File: config.mk
export PLATFORM = ihp-sg13g2
export DESIGN_NAME = lc3_mem_master
export DESIGN_NICKNAME = d
export VERILOG_FILES = /design/src/rtl/lc3_mem_master.sv
export SDC_FILE = /design/constraint.sdc
export NUM_CORES = 1
export LEC_CHECK = 0
export BUFFER_PORTS_ARGS = -buffer_cell sg13g2_buf_4
export CELL_PAD_IN_SITES_DETAIL_PLACEMENT = 1
export CELL_PAD_IN_SITES_GLOBAL_PLACEMENT = 1
export CORE_MARGIN = 20
export CORE_UTILIZATION = 45
export DETAILED_ROUTE_END_ITERATION = 7
export GPL_TIMING_DRIVEN = 1
export PLACE_DENSITY = 0.9
export SLEW_MARGIN = 20
export SYNTH_ARGS = -nofsm -noshare
export SYNTH_HDL_FRONTEND = slang
export SYNTH_SLANG_ARGS = --single-unit
File: constraint.sdc
create_clock -name clk -period 2.7 [get_ports clk]
set_input_delay 0.405 -clock clk [delete_from_list [all_inputs] [get_ports clk]]
set_output_delay 0.405 -clock clk [all_outputs]
set_load 0.005 [all_outputs]
File: src/rtl/lc3_mem_master.sv
// lc3_mem_master: initiator side of the LC-3 MAR/MDR bus.
// Accepts one read/write request at a time and sequences the strobes to the
// memory-and-device unit, returning read data or a write-timeout error on a
// one-cycle response strobe.
//
// Ports:
//   clk, rst          clock (rising edge), synchronous active-high reset
//   req_valid/ready   request handshake (ready only in IDLE)
//   req_we            1 = write, 0 = read
//   req_addr/wdata    word address and write data, latched on acceptance
//   rsp_valid/err     completion strobe; err = write timed out
//   rsp_rdata         last read data, held until the next read completes
//   bus_out/bus_oe    value driven onto the system bus and its enable
//   ld_mar, ld_mdr, mio_en, r_w, gate_mdr_en   strobes to the unit (r_w 1 = write)
//   mdr_in            MDR value from the unit, valid while gate_mdr_en = 1
//   dev_ready         unit ready flag
module lc3_mem_master #(
  parameter int unsigned TIMEOUT = 16
) (
  input  logic        clk,
  input  logic        rst,
  input  logic        req_valid,
  output logic        req_ready,
  input  logic        req_we,
  input  logic [15:0] req_addr,
  input  logic [15:0] req_wdata,
  output logic        rsp_valid,
  output logic        rsp_err,
  output logic [15:0] rsp_rdata,
  output logic [15:0] bus_out,
  output logic        bus_oe,
  output logic        ld_mar,
  output logic        ld_mdr,
  output logic        mio_en,
  output logic        r_w,
  output logic        gate_mdr_en,
  input  logic [15:0] mdr_in,
  input  logic        dev_ready
);

  typedef enum logic [2:0] {
    S_IDLE,
    S_MAR,
    S_WMDR,
    S_WR,
    S_WAIT,
    S_RD,
    S_RGATE,
    S_RSP
  } state_t;

  localparam logic [15:0] CNT_LAST = 16'(TIMEOUT - 1);

  state_t      state, state_n;
  logic [15:0] addr_q;
  logic [15:0] wdata_q;
  logic        we_q;
  logic [15:0] cnt;
  logic        err_q;

  always_ff @(posedge clk) begin
    if (rst) begin
      state     <= S_IDLE;
      addr_q    <= '0;
      wdata_q   <= '0;
      we_q      <= 1'b0;
      cnt       <= '0;
      err_q     <= 1'b0;
      rsp_rdata <= '0;
    end else begin
      state <= state_n;
      unique case (state)
        S_IDLE: begin
          if (req_valid) begin
            addr_q  <= req_addr;
            wdata_q <= req_wdata;
            we_q    <= req_we;
            err_q   <= 1'b0;
          end
        end
        S_WR:    cnt <= '0;
        S_WAIT: begin
          // err_q only set when leaving WAIT without dev_ready
          if (!dev_ready) begin
            if (cnt == CNT_LAST) err_q <= 1'b1;
            else                 cnt   <= cnt + 16'd1;
          end
        end
        S_RGATE: rsp_rdata <= mdr_in;
        default: ;
      endcase
    end
  end

  always_comb begin
    state_n     = state;
    req_ready   = 1'b0;
    bus_out     = '0;
    bus_oe      = 1'b0;
    ld_mar      = 1'b0;
    ld_mdr      = 1'b0;
    mio_en      = 1'b0;
    r_w         = 1'b0;
    gate_mdr_en = 1'b0;
    rsp_valid   = 1'b0;
    rsp_err     = 1'b0;
    unique case (state)
      S_IDLE: begin
        req_ready = 1'b1;
        if (req_valid) state_n = S_MAR;
      end
      S_MAR: begin
        bus_out = addr_q;
        bus_oe  = 1'b1;
        ld_mar  = 1'b1;
        state_n = we_q ? S_WMDR : S_RD;
      end
      S_WMDR: begin
        bus_out = wdata_q;
        bus_oe  = 1'b1;
        ld_mdr  = 1'b1;
        state_n = S_WR;
      end
      S_WR: begin
        mio_en  = 1'b1;
        r_w     = 1'b1;
        state_n = S_WAIT;
      end
      S_WAIT: begin
        if (dev_ready || cnt == CNT_LAST) state_n = S_RSP;
      end
      S_RD: begin
        mio_en  = 1'b1;
        ld_mdr  = 1'b1;
        state_n = S_RGATE;
      end
      S_RGATE: begin
        gate_mdr_en = 1'b1;
        state_n     = S_RSP;
      end
      S_RSP: begin
        rsp_valid = 1'b1;
        rsp_err   = err_q;
        state_n   = S_IDLE;
      end
      default: state_n = S_IDLE;
    endcase
  end

endmodule
File: ihp-sg13g2_excerpts/config.mk
# From ihp-sg13g2/config.mk (excerpt)
# The design's config.mk overrides what is set with ?=.
export DONT_USE_CELLS += \
sg13g2_lgcp_1 \
sg13g2_sighold \
sg13g2_slgcp_1 \
sg13g2_dfrbp_2
export IO_PLACER_V ?= Metal2
export IO_PLACER_H ?= Metal3
export CORE_MARGIN ?= 17.5
export PLACE_DENSITY ?= 0.65
export MIN_ROUTING_LAYER    ?= Metal2
export MAX_ROUTING_LAYER    ?= Metal5
File: ihp-sg13g2_excerpts/tech.lef
# From ihp-sg13g2/lef/sg13g2_tech.lef (excerpt)
LAYER Metal1
  TYPE ROUTING ;
  DIRECTION HORIZONTAL ;
  PITCH 0.42 ;
  WIDTH 0.16 ;
END Metal1
LAYER Metal2
  TYPE ROUTING ;
  DIRECTION VERTICAL ;
  PITCH 0.48 ;
  WIDTH 0.20 ;
END Metal2
LAYER Metal3
  TYPE ROUTING ;
  DIRECTION HORIZONTAL ;
  PITCH 0.42 ;
  WIDTH 0.20 ;
END Metal3
LAYER Metal4
  TYPE ROUTING ;
  DIRECTION VERTICAL ;
  PITCH 0.48 ;
  WIDTH 0.20 ;
END Metal4
LAYER Metal5
  TYPE ROUTING ;
  DIRECTION HORIZONTAL ;
  PITCH 0.42 ;
  WIDTH 0.20 ;
END Metal5
# From ihp-sg13g2/lef/sg13g2_stdcell.lef (excerpt)
SITE CoreSite
  CLASS CORE ;
  SIZE 0.48 BY 3.78 ;
END CoreSite
File: ihp-sg13g2_excerpts/setRC.tcl
# From ihp-sg13g2/setRC.tcl (excerpt)
# kohm/um and pF/um, for estimates until the routed wires are extracted.
set_layer_rc -layer Metal2 -resistance 2.53519E-03 -capacitance 1.69121E-04
set_layer_rc -layer Metal3 -resistance 1.54329E-03 -capacitance 1.82832E-04
set_layer_rc -layer Metal4 -resistance 6.31424E-04 -capacitance 1.66454E-04
set_layer_rc -layer Metal5 -resistance 6.84051E-04 -capacitance 8.57431E-05
set_wire_rc -signal -resistance 2.07259E-03 -capacitance 1.73072E-04
set_wire_rc -clock -resistance 2.48603E-03 -capacitance 1.44812E-04
File: ihp-sg13g2_excerpts/cells.lib
/* Excerpt of the cell library that the flow read, with its values unchanged. It holds, for a
   selection of cell families, the type with the most total area after synthesis (run 1). It also
   covers part of the worst setup path after synthesis (run 1). Some of that path's arcs have their
   delay table, with only the index points near the path's slews and loads. Of an arc's conditions,
   only those that set its delay on the path are kept. The other tables are samples, cut to their
   first index points. Everything else is left out. */
/* ihp-sg13g2/lib/sg13g2_stdcell_typ_1p20V_25C.lib */
library (sg13g2_stdcell_typ_1p20V_25C) {
  delay_model : table_lookup;
  capacitive_load_unit (1,pf);
  leakage_power_unit : "1pW";
  time_unit : "1ns";
  voltage_unit : "1V";
  nom_temperature : 25;
  nom_voltage : 1.2;
  operating_conditions (sg13g2_stdcell_typ_1p20V_25C) {
    process : 1;
    temperature : 25;
    voltage : 1.2;
  }
  lu_table_template (TIMING_DELAY_7x7ds1) {
    variable_1 : input_net_transition;
    variable_2 : total_output_net_capacitance;
  }
  power_lut_template (passive_POWER_7x1ds1) {
    variable_1 : input_transition_time;
  }
  cell (sg13g2_a21oi_1) {
    area : 9.072;
    cell_leakage_power : 114.477;
    pin (Y) {
      direction : "output";
      function : "!((A1*A2)+B1)";
    }
    pin (A1) {
      direction : "input";
      capacitance : 0.00301392;
    }
    pin (A2) {
      direction : "input";
      capacitance : 0.00304949;
    }
    pin (B1) {
      direction : "input";
      capacitance : 0.00287829;
    }
  }
  cell (sg13g2_a22oi_1) {
    area : 10.8486;
    pin (Y) {
      direction : "output";
      function : "!((A1*A2)+(B1*B2))";
      timing () {
        related_pin : "A2";
        timing_sense : negative_unate;
        timing_type : combinational;
        when : "(A1 * B1)";
        cell_fall (TIMING_DELAY_7x7ds1) {
          index_1 ("0.0186, 0.0966, 0.174");
          index_2 ("0.001, 0.0234");
          values ( \
            "0.0483823, 0.143352", \
            "0.0785711, 0.180684", \
            "0.0991092, 0.213344" \
          );
        }
      }
    }
    pin (A1) {
      direction : "input";
      capacitance : 0.00310361;
    }
    pin (A2) {
      direction : "input";
      capacitance : 0.00309569;
    }
    pin (B1) {
      direction : "input";
      capacitance : 0.00303787;
    }
    pin (B2) {
      direction : "input";
      capacitance : 0.00301539;
    }
  }
  cell (sg13g2_buf_1) {
    area : 7.2576;
    pin (X) {
      direction : "output";
      function : "A";
      timing () {
        related_pin : "A";
        timing_sense : positive_unate;
        timing_type : combinational;
        cell_rise (TIMING_DELAY_7x7ds1) {
          index_1 ("0.174, 0.3294");
          index_2 ("0.001, 0.0234, 0.039");
          values ( \
            "0.103788, 0.170779, 0.214343", \
            "0.132908, 0.202704, 0.246186" \
          );
        }
      }
    }
    pin (A) {
      direction : "input";
      capacitance : 0.00226339;
    }
  }
  cell (sg13g2_buf_4) {
    area : 14.5152;
    pin (X) {
      direction : "output";
      function : "A";
      timing () {
        related_pin : "A";
        timing_sense : positive_unate;
        timing_type : combinational;
        cell_rise (TIMING_DELAY_7x7ds1) {
          index_1 ("0.0186, 0.0966");
          index_2 ("0.001, 0.0936");
          values ( \
            "0.0708627, 0.146472", \
            "0.112562, 0.189354" \
          );
        }
      }
    }
    pin (A) {
      direction : "input";
      capacitance : 0.00370215;
    }
  }
  cell (sg13g2_dfrbpq_1) {
    area : 48.9888;
    cell_leakage_power : 510.516;
    pin (Q) {
      direction : "output";
      function : "IQ";
      timing () {
        related_pin : "CLK";
        timing_sense : non_unate;
        timing_type : rising_edge;
        cell_rise (TIMING_DELAY_7x7ds1) {
          index_1 ("0.0186, 0.0966");
          index_2 ("0.001, 0.0234, 0.039");
          values ( \
            "0.156312, 0.221556, 0.264872", \
            "0.193883, 0.259702, 0.303134" \
          );
        }
      }
    }
    pin (CLK) {
      direction : "input";
      capacitance : 0.00276968;
      internal_power () {
        rise_power (passive_POWER_7x1ds1) {
          index_1 ("0.0186, 0.0966");
          values ( \
            "0.0110468, 0.0106605" \
          );
        }
      }
    }
    pin (D) {
      direction : "input";
      capacitance : 0.00141962;
    }
    pin (RESET_B) {
      direction : "input";
      capacitance : 0.00508666;
    }
    ff (IQ,IQN) {
      clear : "RESET_B'";
      clocked_on : "CLK";
      next_state : "D";
    }
  }
  cell (sg13g2_inv_1) {
    area : 5.4432;
    pin (Y) {
      direction : "output";
      function : "!(A)";
      timing () {
        related_pin : "A";
        timing_sense : negative_unate;
        timing_type : combinational;
        cell_rise (TIMING_DELAY_7x7ds1) {
          index_1 ("0.0186, 0.0966");
          index_2 ("0.001, 0.0234, 0.039");
          values ( \
            "0.0205647, 0.0848969, 0.128137", \
            "0.0398334, 0.127379, 0.172342" \
          );
        }
        cell_fall (TIMING_DELAY_7x7ds1) {
          index_1 ("0.0186, 0.0966");
          index_2 ("0.001, 0.0234, 0.039");
          values ( \
            "0.0198838, 0.0721482, 0.106608", \
            "0.0396842, 0.11785, 0.155482" \
          );
        }
      }
    }
    pin (A) {
      direction : "input";
      capacitance : 0.00286745;
    }
  }
  cell (sg13g2_nand2_1) {
    area : 7.2576;
    cell_leakage_power : 81.2456;
    pin (Y) {
      direction : "output";
      function : "!(A*B)";
    }
    pin (A) {
      direction : "input";
      capacitance : 0.00288593;
    }
    pin (B) {
      direction : "input";
      capacitance : 0.00297812;
    }
  }
  cell (sg13g2_nor2_1) {
    area : 7.2576;
    cell_leakage_power : 82.9235;
    pin (Y) {
      direction : "output";
      function : "!(A+B)";
    }
    pin (A) {
      direction : "input";
      capacitance : 0.00304068;
    }
    pin (B) {
      direction : "input";
      capacitance : 0.00291906;
    }
  }
  cell (sg13g2_nor3_2) {
    area : 16.3296;
    pin (Y) {
      direction : "output";
      function : "!(A+B+C)";
      timing () {
        related_pin : "B";
        timing_sense : negative_unate;
        timing_type : combinational;
        cell_rise (TIMING_DELAY_7x7ds1) {
          index_1 ("0.0186, 0.0966, 0.174");
          index_2 ("0.001, 0.0468, 0.078");
          values ( \
            "0.0646975, 0.269395, 0.406645", \
            "0.0892436, 0.298488, 0.43628", \
            "0.103805, 0.324675, 0.46273" \
          );
        }
      }
    }
    pin (A) {
      direction : "input";
      capacitance : 0.00575969;
    }
    pin (B) {
      direction : "input";
      capacitance : 0.0057518;
    }
    pin (C) {
      direction : "input";
      capacitance : 0.00557185;
    }
  }
  cell (sg13g2_xor2_1) {
    area : 14.5152;
    cell_leakage_power : 184.817;
    pin (X) {
      direction : "output";
      function : "(A^B)";
    }
    pin (A) {
      direction : "input";
      capacitance : 0.00574527;
    }
    pin (B) {
      direction : "input";
      capacitance : 0.00513561;
    }
  }
}
* After elaboration in Yosys (flattened, before gate mapping)
Cells that the tools add are included.
Operators by class: add/subtract/negate cells 1, muxes and demuxes 21, reduce and logical (&&, ||, !) cells 11, eq/ne operators 13
Operator list (count):
- one-hot mux 16 bit (2 select lines) | 2
- two-way mux 16 bit | 2
- one-hot mux 3 bit (8 select lines) | 1
- adder 16 x 1 -> 16 bit (second input constant) | 1
- == test 16 x 4 -> 1 bit (second input constant) | 1
- == test 3 bit (second input constant) | 4
- two-way mux 1 bit | 12
- != test 2 bit (second input constant) | 5
- two-way mux 3 bit | 3
- == test 3 x 2 -> 1 bit (second input constant) | 2
- OR reduction 2 bit | 3
- AND reduction 2 bit | 2
- AND reduction 4 bit | 1
- nonzero test 2 bit | 2
- == test 3 x 1 -> 1 bit (second input constant) | 1
- zero test 3 bit | 1
- AND reduction 3 bit | 1
- one-hot mux 1 bit (2 select lines) | 1
- logical OR 1 bit | 1
Word-level totals: output and inout bits 41, input port bits 53, word-level logic and storage cells 53, bits in registers 69

* Longest topological paths before layout
Gate-level depths: netlist (run 1).
depth after elaboration 4, gate-level depth with buffers 8, depth with buffers taken out 5

* Worst setup path before layout (run 1)
Ideal clock, no wire load.
path kind flip-flop to output port, from reg state[0], to out bus_out[10], buffers on the path 2, stages on the path, launching flop included 7, required time 2.295 ns, arrival 0.880 ns, path slack 1.415 ns, cells stage by stage dfrbpq_1 > buf_4 > inv_1 > nor3_2 > buf_1 > a22oi_1 > inv_1
On the way: longest elaborated chain between the ends 2, elaborated cells on any way between the ends 3, classes of those cells 2 x eq/ne; 1 x mux
Ends and longest elaborated chain:
- from (decl) | line 54 | state_t state, state_n;
- from (signal assigned) | line 71 | state <= state_n;
- == test 3 x 2 -> 1 bit or == test 3 x 1 -> 1 bit (tied branches) | line 107 | unique case (state)
- one-hot mux 16 bit (2 select lines) * | line 107
- to (decl) | line 30 | output logic [15:0] bus_out,
Mark *: on every way between the ends. The rest lies on a longest branch, timed or not.

* Final worst setup path (run 1)
Same ends and word-level chain as after synthesis.

* The excerpt's cells in the synthesized netlist (run 1)
Instances and area:
- dfrbpq_1 | count 69, area of all instances 3380.2 sq um
- nand2_1 | count 106, area of all instances 769.3 sq um
- a21oi_1 | count 56, area of all instances 508.0 sq um
- a22oi_1 | count 17, area of all instances 184.4 sq um
- xor2_1 | count 11, area of all instances 159.7 sq um
- nor2_1 | count 20, area of all instances 145.2 sq um
- inv_1 | count 26, area of all instances 141.5 sq um
- buf_1 | count 19, area of all instances 137.9 sq um
- nor3_2 | count 3, area of all instances 49.0 sq um
- buf_4 | count 1, area of all instances 14.5 sq um
- other types (18) | count 61, area of all instances 636.9 sq um
- total | count 389, area of all instances 6126.6 sq um

* Cell delays on the worst setup path before layout (run 1)
Ideal clock, no wire load.
Launch: path kind flip-flop to output port, clock arrival at the launching flip-flop 0.0000 ns
Arc by arc:
- dfrbpq_1 | timing arc CLK to Q, edge in and out rise to rise, input transition 0.0000 ns, output load 0.0039 pF, cell delay 0.1557 ns
- buf_4 | timing arc A to X, edge in and out rise to rise, input transition 0.0281 ns, output load 0.0290 pF, cell delay 0.0988 ns
- inv_1 | timing arc A to Y, edge in and out rise to fall, input transition 0.0460 ns, output load 0.0148 pF, cell delay 0.0647 ns
- nor3_2 | timing arc B to Y, edge in and out fall to rise, input transition 0.0553 ns, output load 0.0306 pF, cell delay 0.2100 ns
- buf_1 | timing arc A to X, edge in and out rise to rise, input transition 0.2263 ns, output load 0.0326 pF, cell delay 0.2073 ns
- a22oi_1 | timing arc A2 to Y, edge in and out rise to fall, input transition 0.1421 ns, output load 0.0028 pF, cell delay 0.0995 ns
- inv_1 | timing arc A to Y, edge in and out fall to rise, input transition 0.0572 ns, output load 0.0050 pF, cell delay 0.0436 ns
At the end point: arrival 0.8796 ns, required time 2.2950 ns, path slack 1.4154 ns

==> flow_summary_export.csv, run 1 <==
group,metric,value,unit
outcome,outcome,"finished, violations left",
outcome,failed_checks,"fanout limit",
timing,fin_crit,1.90,ns
run,maxCapViolations,0,
hold_path,min_path_type,"input port to register",
synthesis,synthesis.area,6130,µm²
clock_tree,cts_hold_buffers,0,
final_layout,drive_gt1_frac,0.195,
clock_tree,clk_latency,0.34,ns
setup_path,start_kind,"register",
final_layout,fin_area,8450,µm²
global_route,grt_pass1_wl,22800,µm
setup_path,crit_arrival,1.50,ns
global_route,grt.total_usage,0.0838,
power_and_ir_drop,power_density,314,nW/µm²
die,num_rows,30,
timing,tightest_slew,0.421,ns
power_and_ir_drop,ir_drop,4460,µV
global_route,gr-total-overflow,0,
clock_tree,cts.repair.resized,0,
routing,via_per_inst,5.32,
routing,metal4WireLength,195,µm
die,start_util,0.465,
synthesis,syn_avg_cell_area,15.8,µm²
synthesis,seq_area_frac_synth,0.552,
die,die_h,157,µm
placed_design,place_inst,556,
routing,drt-pass1-iter-count,4,
clock_tree,cts.reportedPaths.clkPinSlew,0.03,ns
die,coreArea,13200,µm²
setup_path,path_max_fanout,8,
clock_tree,h-tree-depth,4,
global_route,grt_max_degree,17,
clock_tree,cts_buffer_depth,2,
die,die-area,24600,µm²
timing,setup_violations,0,
synthesis,synth-seq-cells,69,
synthesis,synth_cell_types,28,
routing,wl_metal2,8550,µm
die,tapCellCount,0,
setup_path,worst_ep_required_time,2.30,ns
clock_tree,cts_setup_buffers,0,
timing,finalWorstSetupSlack,0.798,ns
final_layout,stdcell_count,584,
placed_design,portBuffers,93,
timing,skew,0.00374,ns
timing,setup_tns,0,ns
die,die_w,157,µm
routing,routed_wirelength,14400,µm
placed_design,post-place-ws,1.15,ns
timing,finalMaxSlewViolations,0,
clock_tree,cts_sinks,69,
power_and_ir_drop,leakage,281,nW
clock_tree,cts_buffers,17,
routing,drc,0,
setup_path,cp-end-kind,"output port",
synthesis,ys.warnings.count,1,
placed_design,dpl.hpwl,11600,µm
placed_design,gp_congestion,0.545,
routing,ant_nets,0,
final_layout,multi_input_area,2400,µm²
routing,wl_per_cell,24.7,µm
final_layout,fill_cells,901,
routing,initialDrtViolationCount,142,
final_layout,nNetsFinal,628,
timing,fanout_violations,1,
placed_design,place_area,8000,µm²
timing,hold_violations,0,
timing,fin_crit_sh,0.704,
setup_path,critPathKind,"register to output port",
routing,routed-wl-metal3,5670,µm
synthesis,synth_cells,389,
clock_tree,cts_root_buf,"buf_4",
die,pin_count,94,
global_route,grt_antenna_before_repair,0,
final_layout,n_antenna_cell,0,
timing,rsz0062_at_grt,"no",
routing,vias,3108,
final_layout,seq_area,3380,µm²
final_layout,syn_to_final_growth,37.9,%
timing,fmax,0.526,GHz
clock_tree,cts_tree,"built",
timing,slew_headroom,0.832,
global_route,grt_pass1_vias,3349,
==> synth_stat cells <==
cell type | count | share of area
a21oi_1 | 56 | 0.083
a22oi_1 | 17 | 0.030
and2_1 | 6 | 0.0089
and3_1 | 2 | 0.0041
and4_1 | 1 | 0.0024
buf_1 | 19 | 0.023
buf_2 | 5 | 0.0074
buf_4 | 1 | 0.0024
dfrbpq_1 | 69 | 0.55
inv_1 | 26 | 0.023
mux2_1 | 2 | 0.0059
nand2_1 | 106 | 0.13
nand2b_1 | 3 | 0.0044
nand3_1 | 7 | 0.010
nand4_1 | 9 | 0.016
nor2_1 | 20 | 0.024
nor2b_1 | 1 | 0.0015
nor3_1 | 6 | 0.0089
nor3_2 | 3 | 0.0080
nor4_1 | 4 | 0.0071
nor4_2 | 1 | 0.0036
o21ai_1 | 7 | 0.010
or2_1 | 2 | 0.0030
or3_1 | 2 | 0.0041
or4_1 | 1 | 0.0024
tiehi | 1 | 0.0012
xnor2_1 | 1 | 0.0024
xor2_1 | 11 | 0.026
==> path summary, 6_finish.rpt <==
| check | end | depth (start not counted) | slack [ns] | startpoint |
|---|---|---|---|---|
| worst min-delay path | rsp_rdata[11]$_SDFFE_PP0P_ | 3 | 0.24 | mdr_in[11] |
| worst min register to register | wdata_q[2]$_SDFFE_PP0P_ | 2 | 0.30 | wdata_q[2]$_SDFFE_PP0P_ |
| worst max-delay path | bus_out[10] | 7 | 0.80 | state[0]$_SDFFE_PP0P_ |
| worst max register to register | cnt[12]$_SDFFE_PP0P_ | 7 | 1.13 | state[1]$_SDFFE_PP0P_ |
==> cells in the final DEF, fill, tap and decap left out, types with 2 or more instances in the layout <==
cell	n
or3_1	2
and2_1	6
nand2_1	106
a22oi_1	17
buf_1	31
nor2_1	20
and3_1	2
o21ai_1	7
a21oi_1	56
nor3_1	6
nor3_2	3
nand2b_1	3
inv_1	37
buf_8	16
mux2_1	2
xor2_1	11
nand3_1	7
or2_1	2
nand4_1	9
tiehi	69
dfrbpq_1	69
nor4_1	4
buf_4	94
==> per-layer routing <==
metal / vias up / track usage / part of all wire
Metal1: 1655 / - / -
Metal4: 0 / 0.000568 / 0.014
Metal2: 1411 / 0.231 / 0.59
Metal3: 42 / 0.118 / 0.39
Metal5: - / 0 / 0
==> report_power, final <==
part | internal (mW) | switching [mW] | total [mW]
Combinational | 0.161 | 0.214 | 0.376
Sequential | 1.49 | 0.0343 | 1.53
Clock | 0.459 | 0.296 | 0.754
==> state kept, by name, summed over array words and instances (netlist names) <==
name and count:
addr_q 16, wdata_q 16, cnt 16, err_q 1, rsp_rdata 16, we_q 1
state 3
==> cell type report <==
| cell class | instances | share of cell area |
|---|---|---|
| Multi-Input combinational cell | 268 | 0.284 |
| Timing Repair Buffer | 124 | 0.186 |
| Clock buffer | 17 | 0.0464 |
| Clock inverter | 11 | 0.00709 |
| Inverter | 26 | 0.0167 |
| Tie cell | 69 | 0.0593 |
| Sequential cell | 69 | 0.400 |
==> per-stage QoR <==
step / hold slack [ns] / util / total power, mW
after floorplan: 0.263 / - / 1.73
after global placement: 0.287 / 0.607 / 1.90
after detailed placement: 0.292 / 0.607 / 1.91
after CTS: 0.227 / 0.641 / 2.67
after global routing: 0.218 / 0.641 / 2.76
final: 0.237 / 0.641 / 2.66
==> logic make-up after synthesis <==
group | Yosys count | synth area share
and+or+nand+nor | 174 | 0.234
AOI/OAI and AO/OA | 80 | 0.123
DFF | 69 | 0.552
buffers and inverters | 51 | 0.0554
xor gates and xnor gates | 12 | 0.0284
muxes | 2 | 0.00592
other | 1 | 0.00118
==> worst max-delay path, cell delays in order (launching register included) <==
cell,delay [ns]
dfrbpq_1,0.19
inv_1,0.09
nor3_2,0.23
buf_1,0.23
buf_1,0.19
a22oi_1,0.10
inv_1,0.05
buf_4,0.09
Power figures use the tool's default switching activity.
==> run 2: changes to the inputs <==
--- a/config.mk
+++ b/config.mk
@@ -5,14 +5,15 @@
 export SDC_FILE = /design/constraint.sdc
 export NUM_CORES = 1
 export LEC_CHECK = 0
+export ABC_AREA = 1
 export BUFFER_PORTS_ARGS = -buffer_cell sg13g2_buf_4
 export CELL_PAD_IN_SITES_DETAIL_PLACEMENT = 1
 export CELL_PAD_IN_SITES_GLOBAL_PLACEMENT = 1
 export CORE_MARGIN = 20
-export CORE_UTILIZATION = 45
+export CORE_UTILIZATION = 37
 export DETAILED_ROUTE_END_ITERATION = 7
 export GPL_TIMING_DRIVEN = 1
-export PLACE_DENSITY = 0.9
+export PLACE_DENSITY = 0.8
 export SLEW_MARGIN = 20
 export SYNTH_ARGS = -nofsm -noshare
 export SYNTH_HDL_FRONTEND = slang
==> constraint.sdc (replaced) <==
create_clock -name clk -period 1.6 [get_ports clk]
set_input_delay 0.24 -clock clk [delete_from_list [all_inputs] [get_ports clk]]
set_output_delay 0.24 -clock clk [all_outputs]
set_load 0.005 [all_outputs]
==> run 2 against run 1 <==
  * The flow still finishes with violations (fanout limit)
  * Via count down 0.45%
  * Routed wire length down 1.5%
  * Clock power up 68%
  * Sequential share of layout area down 1.1 points
  * Clock-buffer cell count unchanged
  * Final area up 2.9%
  * Global-route usage down 1.4 points
  * Final cell count up 6.5%
  * Synthesized area up 0.47%
  * Power up 100%
  * Clock skew up 0.00079 ns
  * First-iteration DRC count down 2.1%
  * Largest cell class unchanged
==> flow_summary_export.csv, run 2 <==
group,metric,value,unit
global_route,grt_antenna_before_repair,0,
setup_path,r2r-end,"cnt[2]$_SDFFE_PP0P_",
routing,via_per_inst,4.97,
synthesis,synth_area_leader_cell,"dfrbpq_1",
routing,wl_per_cell,22.8,µm
outcome,outcome,"finished, violations left",
routing,vias,3094,
die,pin_count,94,
placed_design,portBuffers,93,
timing,fin_crit,1.47,ns
clock_tree,cts_tree,"built",
clock_tree,clk_latency,0.33,ns
power_and_ir_drop,leakage,446,nW
synthesis,ys_top_cells_by_count,"72 x o21ai_1, 69 x dfrbpq_1, 65 x inv_1",
outcome,failed_checks,"fanout limit",
timing,setup_tns,0,ns
setup_path,crit_arrival,1.23,ns
placed_design,dpl.hpwl,11500,µm
setup_path,worstSetupStartpoint,"state[1]$_SDFFE_PP0P_",
synthesis,synthFlopType,"dfrbpq_1",
final_layout,final_common_cell,"buf_4",
timing,rsz0062_at_grt,"no",
hold_path,min_path_cells,2,
timing,hold_violations,0,
routing,routed_wirelength,14200,µm
die,die-area,28600,µm²
routing,drc,0,
timing,slew_headroom,0.925,
power_and_ir_drop,ir_drop,11800,µV
die,die_h,169,µm
synthesis,synthesis.area,6160,µm²
timing,setup_violations,0,
hold_path,min_path_type,"input port to register",
routing,metal4WireLength,87,µm
die,tapCellCount,0,
setup_path,worst_ep_required_time,1.36,ns
clock_tree,cts_sinks,69,
power_and_ir_drop,power_density,625,nW/µm²
final_layout,drive_gt1_frac,0.249,
global_route,grt.total_usage,0.0696,
hold_path,hold_end,"cnt[15]$_SDFFE_PP0P_",
global_route,grt_pass1_wl,22500,µm
final_layout,n_antenna_cell,0,
run,maxCapViolations,0,
timing,fanout_violations,1,
setup_path,critPathKind,"register to output port",
setup_path,path_max_fanout,8,
final_layout,nNetsFinal,666,
global_route,grt_max_degree,17,
clock_tree,cts_buffer_depth,2,
placed_design,place_inst,586,
timing,fin_crit_sh,0.921,
final_layout,syn_to_final_growth,41.3,%
synthesis,synth_cell_types,26,
synthesis,synth_cells,404,
die,die_w,169,µm
setup_path,cp-end-kind,"output port",
placed_design,gp_congestion,0.535,
clock_tree,cts_buffers,17,
clock_tree,cts_hold_buffers,0,
synthesis,synth_area_leaders,"dfrbpq_1 55%, o21ai_1 11%, a21oi_1 8.7%",
die,coreArea,16000,µm²
timing,whs,0.0702,ns
synthesis,ys.warnings.count,1,
final_layout,fin_util,0.542,
timing,fmax,0.679,GHz
routing,ant_nets,0,
routing,initialDrtViolationCount,139,
setup_path,rr_worst_depth,9,
routing,drt-pass1-iter-count,4,
die,num_rows,33,
global_route,grt_pass1_vias,3414,
synthesis,synth-seq-cells,69,
final_layout,stdcell_count,622,
global_route,gr-total-overflow,0,
synthesis,syn_avg_cell_area,15.2,µm²
synthesis,seq_area_frac_synth,0.549,
synthesis,synth_top_area_share,0.549,
setup_path,start_kind,"register",
timing,skew,0.00453,ns
routing,wl_metal2,8230,µm
die,start_util,0.384,
timing,finalMaxSlewViolations,0,
hold_path,min_from,"rst",
timing,tightest_slew,0.187,ns
setup_path,r2r_start,"state[0]$_SDFFE_PP0P_",
final_layout,layout_common_cells,"98 x buf_4, 75 x inv_1, 72 x o21ai_1, 69 x tiehi, 68 x dfrbpq_1",
clock_tree,cts.reportedPaths.clkPinSlew,0.03,ns
synthesis,yosysMostFrequentCell,"o21ai_1",
clock_tree,cts_root_buf,"buf_4",
setup_path,worst-r2r-setup-slack,0.29,ns
clock_tree,h-tree-depth,4,
routing,routed-wl-metal3,5890,µm
==> run 2: timing repair <==
action                     in CTS  in global routing
setup endpoints to repair      18                 14
setup buffers                   4                  4
resized for setup               2                  2
pin swaps                       2                  1
cloned                          0                  0
==> run 2: metal layers <==
metal	global-route usage	part of all wire	up-vias
Metal5	0	0	-
Metal4	0	0.0061	0
Metal3	0.103	0.41	20
Metal2	0.186	0.58	1354
Metal1	-	-	1720
==> run 2: worst max-delay path: stages, from the launching register on <==
cell and delay (ns):
dfrbpq_1 0.23, nor2_2 0.08, inv_2 0.07, nor2_2 0.12, buf_4 0.15, nand2_1 0.07, o21ai_1 0.06, buf_4 0.12
==> run 2: kinds of logic after synthesis <==
family	count (synthesis)	share of synthesized area
buffers and inverters	90	0.0934
AOI/OAI and AO/OA	134	0.200
other	1	0.00118
DFF	69	0.549
and+or+nand+nor	110	0.157
==> run 2: through the flow <==
| step | setup slack (ns) | cell area (µm²) | power [mW] |
|---|---|---|---|
| global placement | 0.261 | 8150 | 4.10 |
| global route | 0.00142 | 8700 | 5.71 |
| finish | 0.126 | 8700 | 5.44 |
| floorplan | 0.542 | 6650 | 3.57 |
| CTS | 0.0348 | 8650 | 5.48 |
| detailed placement | 0.190 | 8150 | 4.15 |
==> run 2: worst max-delay path by stage <==
stage	to	slack [ns]
after floorplan	bus_out[10]	0.54
after global placement	bus_out[15]	0.26
after detailed placement	bus_out[8]	0.19
after CTS	gate_mdr_en	0.03
after global routing	bus_out[8]	0.001
final	bus_out[8]	0.13
==> run 2: report_power, final <==
group	internal (mW)	switching (mW)
combinational	0.551	0.711
clock	0.773	0.496
sequential	2.79	0.117
total	4.11	1.32
==> run 2: layout make-up <==
type	count	area [µm²]
fill	1151	7350
sequential	69	3380
multi-input combinational	244	2190
timing repair buffer	142	1770
tie	69	501
inverter	70	396
clock buffer	17	392
clock inverter	11	59.9
==> run 3: changes to the inputs <==
==> config.mk (replaced) <==
export PLATFORM = ihp-sg13g2
export DESIGN_NAME = lc3_mem_master
export DESIGN_NICKNAME = d
export VERILOG_FILES = /design/src/rtl/lc3_mem_master.sv
export SDC_FILE = /design/constraint.sdc
export NUM_CORES = 1
export LEC_CHECK = 0
export BUFFER_PORTS_ARGS = -buffer_cell sg13g2_buf_4
export CELL_PAD_IN_SITES_DETAIL_PLACEMENT = 1
export CELL_PAD_IN_SITES_GLOBAL_PLACEMENT = 2
export CORE_MARGIN = 20
export CORE_UTILIZATION = 31
export DETAILED_ROUTE_END_ITERATION = 7
export GPL_TIMING_DRIVEN = 1
export PLACE_DENSITY = 0.81
export SLEW_MARGIN = 20
export SYNTH_ARGS = -nofsm -noshare
export SYNTH_HDL_FRONTEND = slang
export SYNTH_SLANG_ARGS = --single-unit
==> run 3 against run 2 <==
  * The run still ends with fanout limit unresolved
  * Die area grew 14%
  * Non-clock buffer count fell by 8
  * Power fell by 1.1%
  * Maximum frequency is 0.15% lower
  * Clock power rose by 69%
  * Register-to-register slack got worse by 0.04 ns
  * Clock-buffer cell count stayed put
  * Utilization fell by 7.5 points
==> flow_summary_export.csv, run 3 (synthesized netlist as in run 1, its figures left out) <==
group,metric,value,unit
power_and_ir_drop,pwr-share-seq,0.480,
hold_path,min_path_type,"input port to register",
setup_path,critPathKind,"register to output port",
global_route,gr-total-overflow,0,
die,tapCellCount,0,
setup_path,crit_arrival,1.24,ns
power_and_ir_drop,p_sw,1.05,mW
final_layout,fin_area,8910,µm²
run,maxCapViolations,0,
power_and_ir_drop,leakage,636,nW
routing,routed_wirelength,14700,µm
global_route,grt_max_degree,17,
placed_design,portBuffers,93,
setup_path,cpLargestDelayFamily,"buffers and inverters",
power_and_ir_drop,switching_share,0.194,
final_layout,syn_to_final_growth,45.4,%
routing,vias,2988,
timing,setup_violations,0,
global_route,grt.total_usage,0.0631,
timing,finalMaxSlewViolations,0,
clock_tree,cts_sinks,69,
routing,ant_nets,0,
placed_design,dpl.hpwl,11900,µm
setup_path,cp_common_cell,"buf_2",
setup_path,worst_ep_required_time,1.36,ns
routing,initialDrtViolationCount,71,
placed_design,place_area,8060,µm²
routing,drt-pass1-iter-count,4,
die,num_rows,36,
final_layout,stdcell_count,594,
die,coreArea,19100,µm²
placed_design,place_inst,562,
timing,skew,0.00480,ns
timing,rsz0062_at_grt,"no",
die,pin_count,94,
clock_tree,cts_hold_buffers,0,
power_and_ir_drop,intPower,4.33,mW
clock_tree,clk_latency,0.29,ns
clock_tree,cts_tree,"built",
setup_path,path_max_fanout,7,
final_layout,n_antenna_cell,0,
die,start_util,0.321,
power_and_ir_drop,ir_drop,8380,µV
die,die_h,181,µm
die,die_w,181,µm
timing,fmax,0.678,GHz
power_and_ir_drop,combPwrFrac,0.122,
outcome,outcome,"finished, violations left",
clock_tree,cts.reportedPaths.clkPinSlew,0.03,ns
global_route,grt_pass1_vias,3363,
clock_tree,h-tree-depth,4,
timing,fin_crit_sh,0.922,
setup_path,cp_cell_sequence,"buf_1 > nor3_2 > buf_2 > buf_2 > a22oi_1 > inv_1 > buf_4",
final_layout,final_common_cell,"nand2_1",
routing,wl_per_cell,24.8,µm
final_layout,fin_util,0.467,
clock_tree,cts_buffer_depth,2,
routing,drc,0,
power_and_ir_drop,power_density,604,nW/µm²
timing,hold_violations,0,
setup_path,start_kind,"register",
final_layout,drive_gt1_frac,0.204,
setup_path,cp.buffers_inverters,5,
die,die-area,32600,µm²
power_and_ir_drop,pwr-share-clk,0.399,
timing,tightest_slew,0.351,ns
setup_path,max_stage_delay,0.24,ns
global_route,grt_pass1_wl,23100,µm
timing,fanout_violations,1,
clock_tree,cts_root_buf,"buf_8",
final_layout,nNetsFinal,638,
timing,fin_crit,1.48,ns
setup_path,crit_slowest_cell,"dfrbpq_1",
setup_path,cp-end-kind,"output port",
final_layout,fill_cells,1340,
final_layout,layout_common_cells,"106 x nand2_1, 93 x buf_4, 69 x dfrbpq_1, 69 x tiehi, 56 x a21oi_1",
placed_design,gp_congestion,0.527,
timing,slew_headroom,0.860,
timing,setup_tns,0,ns
outcome,failed_checks,"fanout limit",
routing,via_per_inst,5.03,
global_route,grt_antenna_before_repair,0,
clock_tree,cts_buffers,17,
[run 3: metrics by stage]
| step | power, mW | hold WS [ns] | worst slack, ns |
|---|---|---|---|
| after floorplan | 2.92 | 0.263 | 0.459 |
| after global placement | 3.24 | 0.287 | 0.291 |
| after detailed placement | 3.26 | 0.292 | 0.260 |
| after CTS | 5.44 | 0.0989 | 0.0174 |
| after global routing | 5.59 | 0.0990 | 0.000611 |
| final | 5.38 | 0.117 | 0.124 |
[run 3: power groups by stage]
stage	clock (mW)	sequential [mW]	combinational (mW)
6_report	2.14	2.58	0.655
5_1_grt	2.26	2.59	0.737
4_1_cts	2.19	2.58	0.666
3_5_place_dp	0	2.60	0.656
3_3_place_gp	0	2.60	0.643
2_1_floorplan	0	2.58	0.348
[run 3: metal layers]
| metal | routed length, µm | track usage |
|---|---|---|
| Metal2 | 8680 | 0.170 |
| Metal5 | 0 | 0 |
| Metal3 | 5880 | 0.0913 |
| Metal4 | 145 | 0.000684 |
[run 3: timing repair]
action | CTS | global route
endpoints found under the setup margin | 6 | 14
pin swaps | 1 | 2
setup buffers | 3 | 1
resized for setup | 0 | 2
[run 3: area by class of cell]
type                    instances  area [µm²]  share of cell area
tie cells                      69         501              0.0562
clock inverters                11        59.9             0.00672
inverters                      26         142              0.0159
repair buffers                134        1670               0.188
multi-input cells             268        2400               0.270
clock buffers                  17         749              0.0841
flip-flops and latches         69        3380               0.380
[run 3: worst reg2reg max path, stage delays in order, from the launching register on]
cell and delay [ns]:
dfrbpq_1 0.24, buf_1 0.16, nor3_2 0.13, buf_1 0.16, buf_1 0.17, nand2_1 0.11
or4_1 0.22, o21ai_1 0.04
[run 3: path summary, 6_finish.rpt]
| check | startpoint | endpoint | slack [ns] | cells past startpoint |
|---|---|---|---|---|
| worst max-delay path | state[2]$_SDFFE_PP0P_ | bus_out[11] | 0.12 | 7 |
| worst min-delay path | mdr_in[1] | rsp_rdata[1]$_SDFFE_PP0P_ | 0.12 | 3 |
| worst max register to register | state[1]$_SDFFE_PP0P_ | cnt[11]$_SDFFE_PP0P_ | 0.25 | 7 |
| worst min register to register | addr_q[0]$_SDFFE_PP0P_ | addr_q[0]$_SDFFE_PP0P_ | 0.30 | 2 |
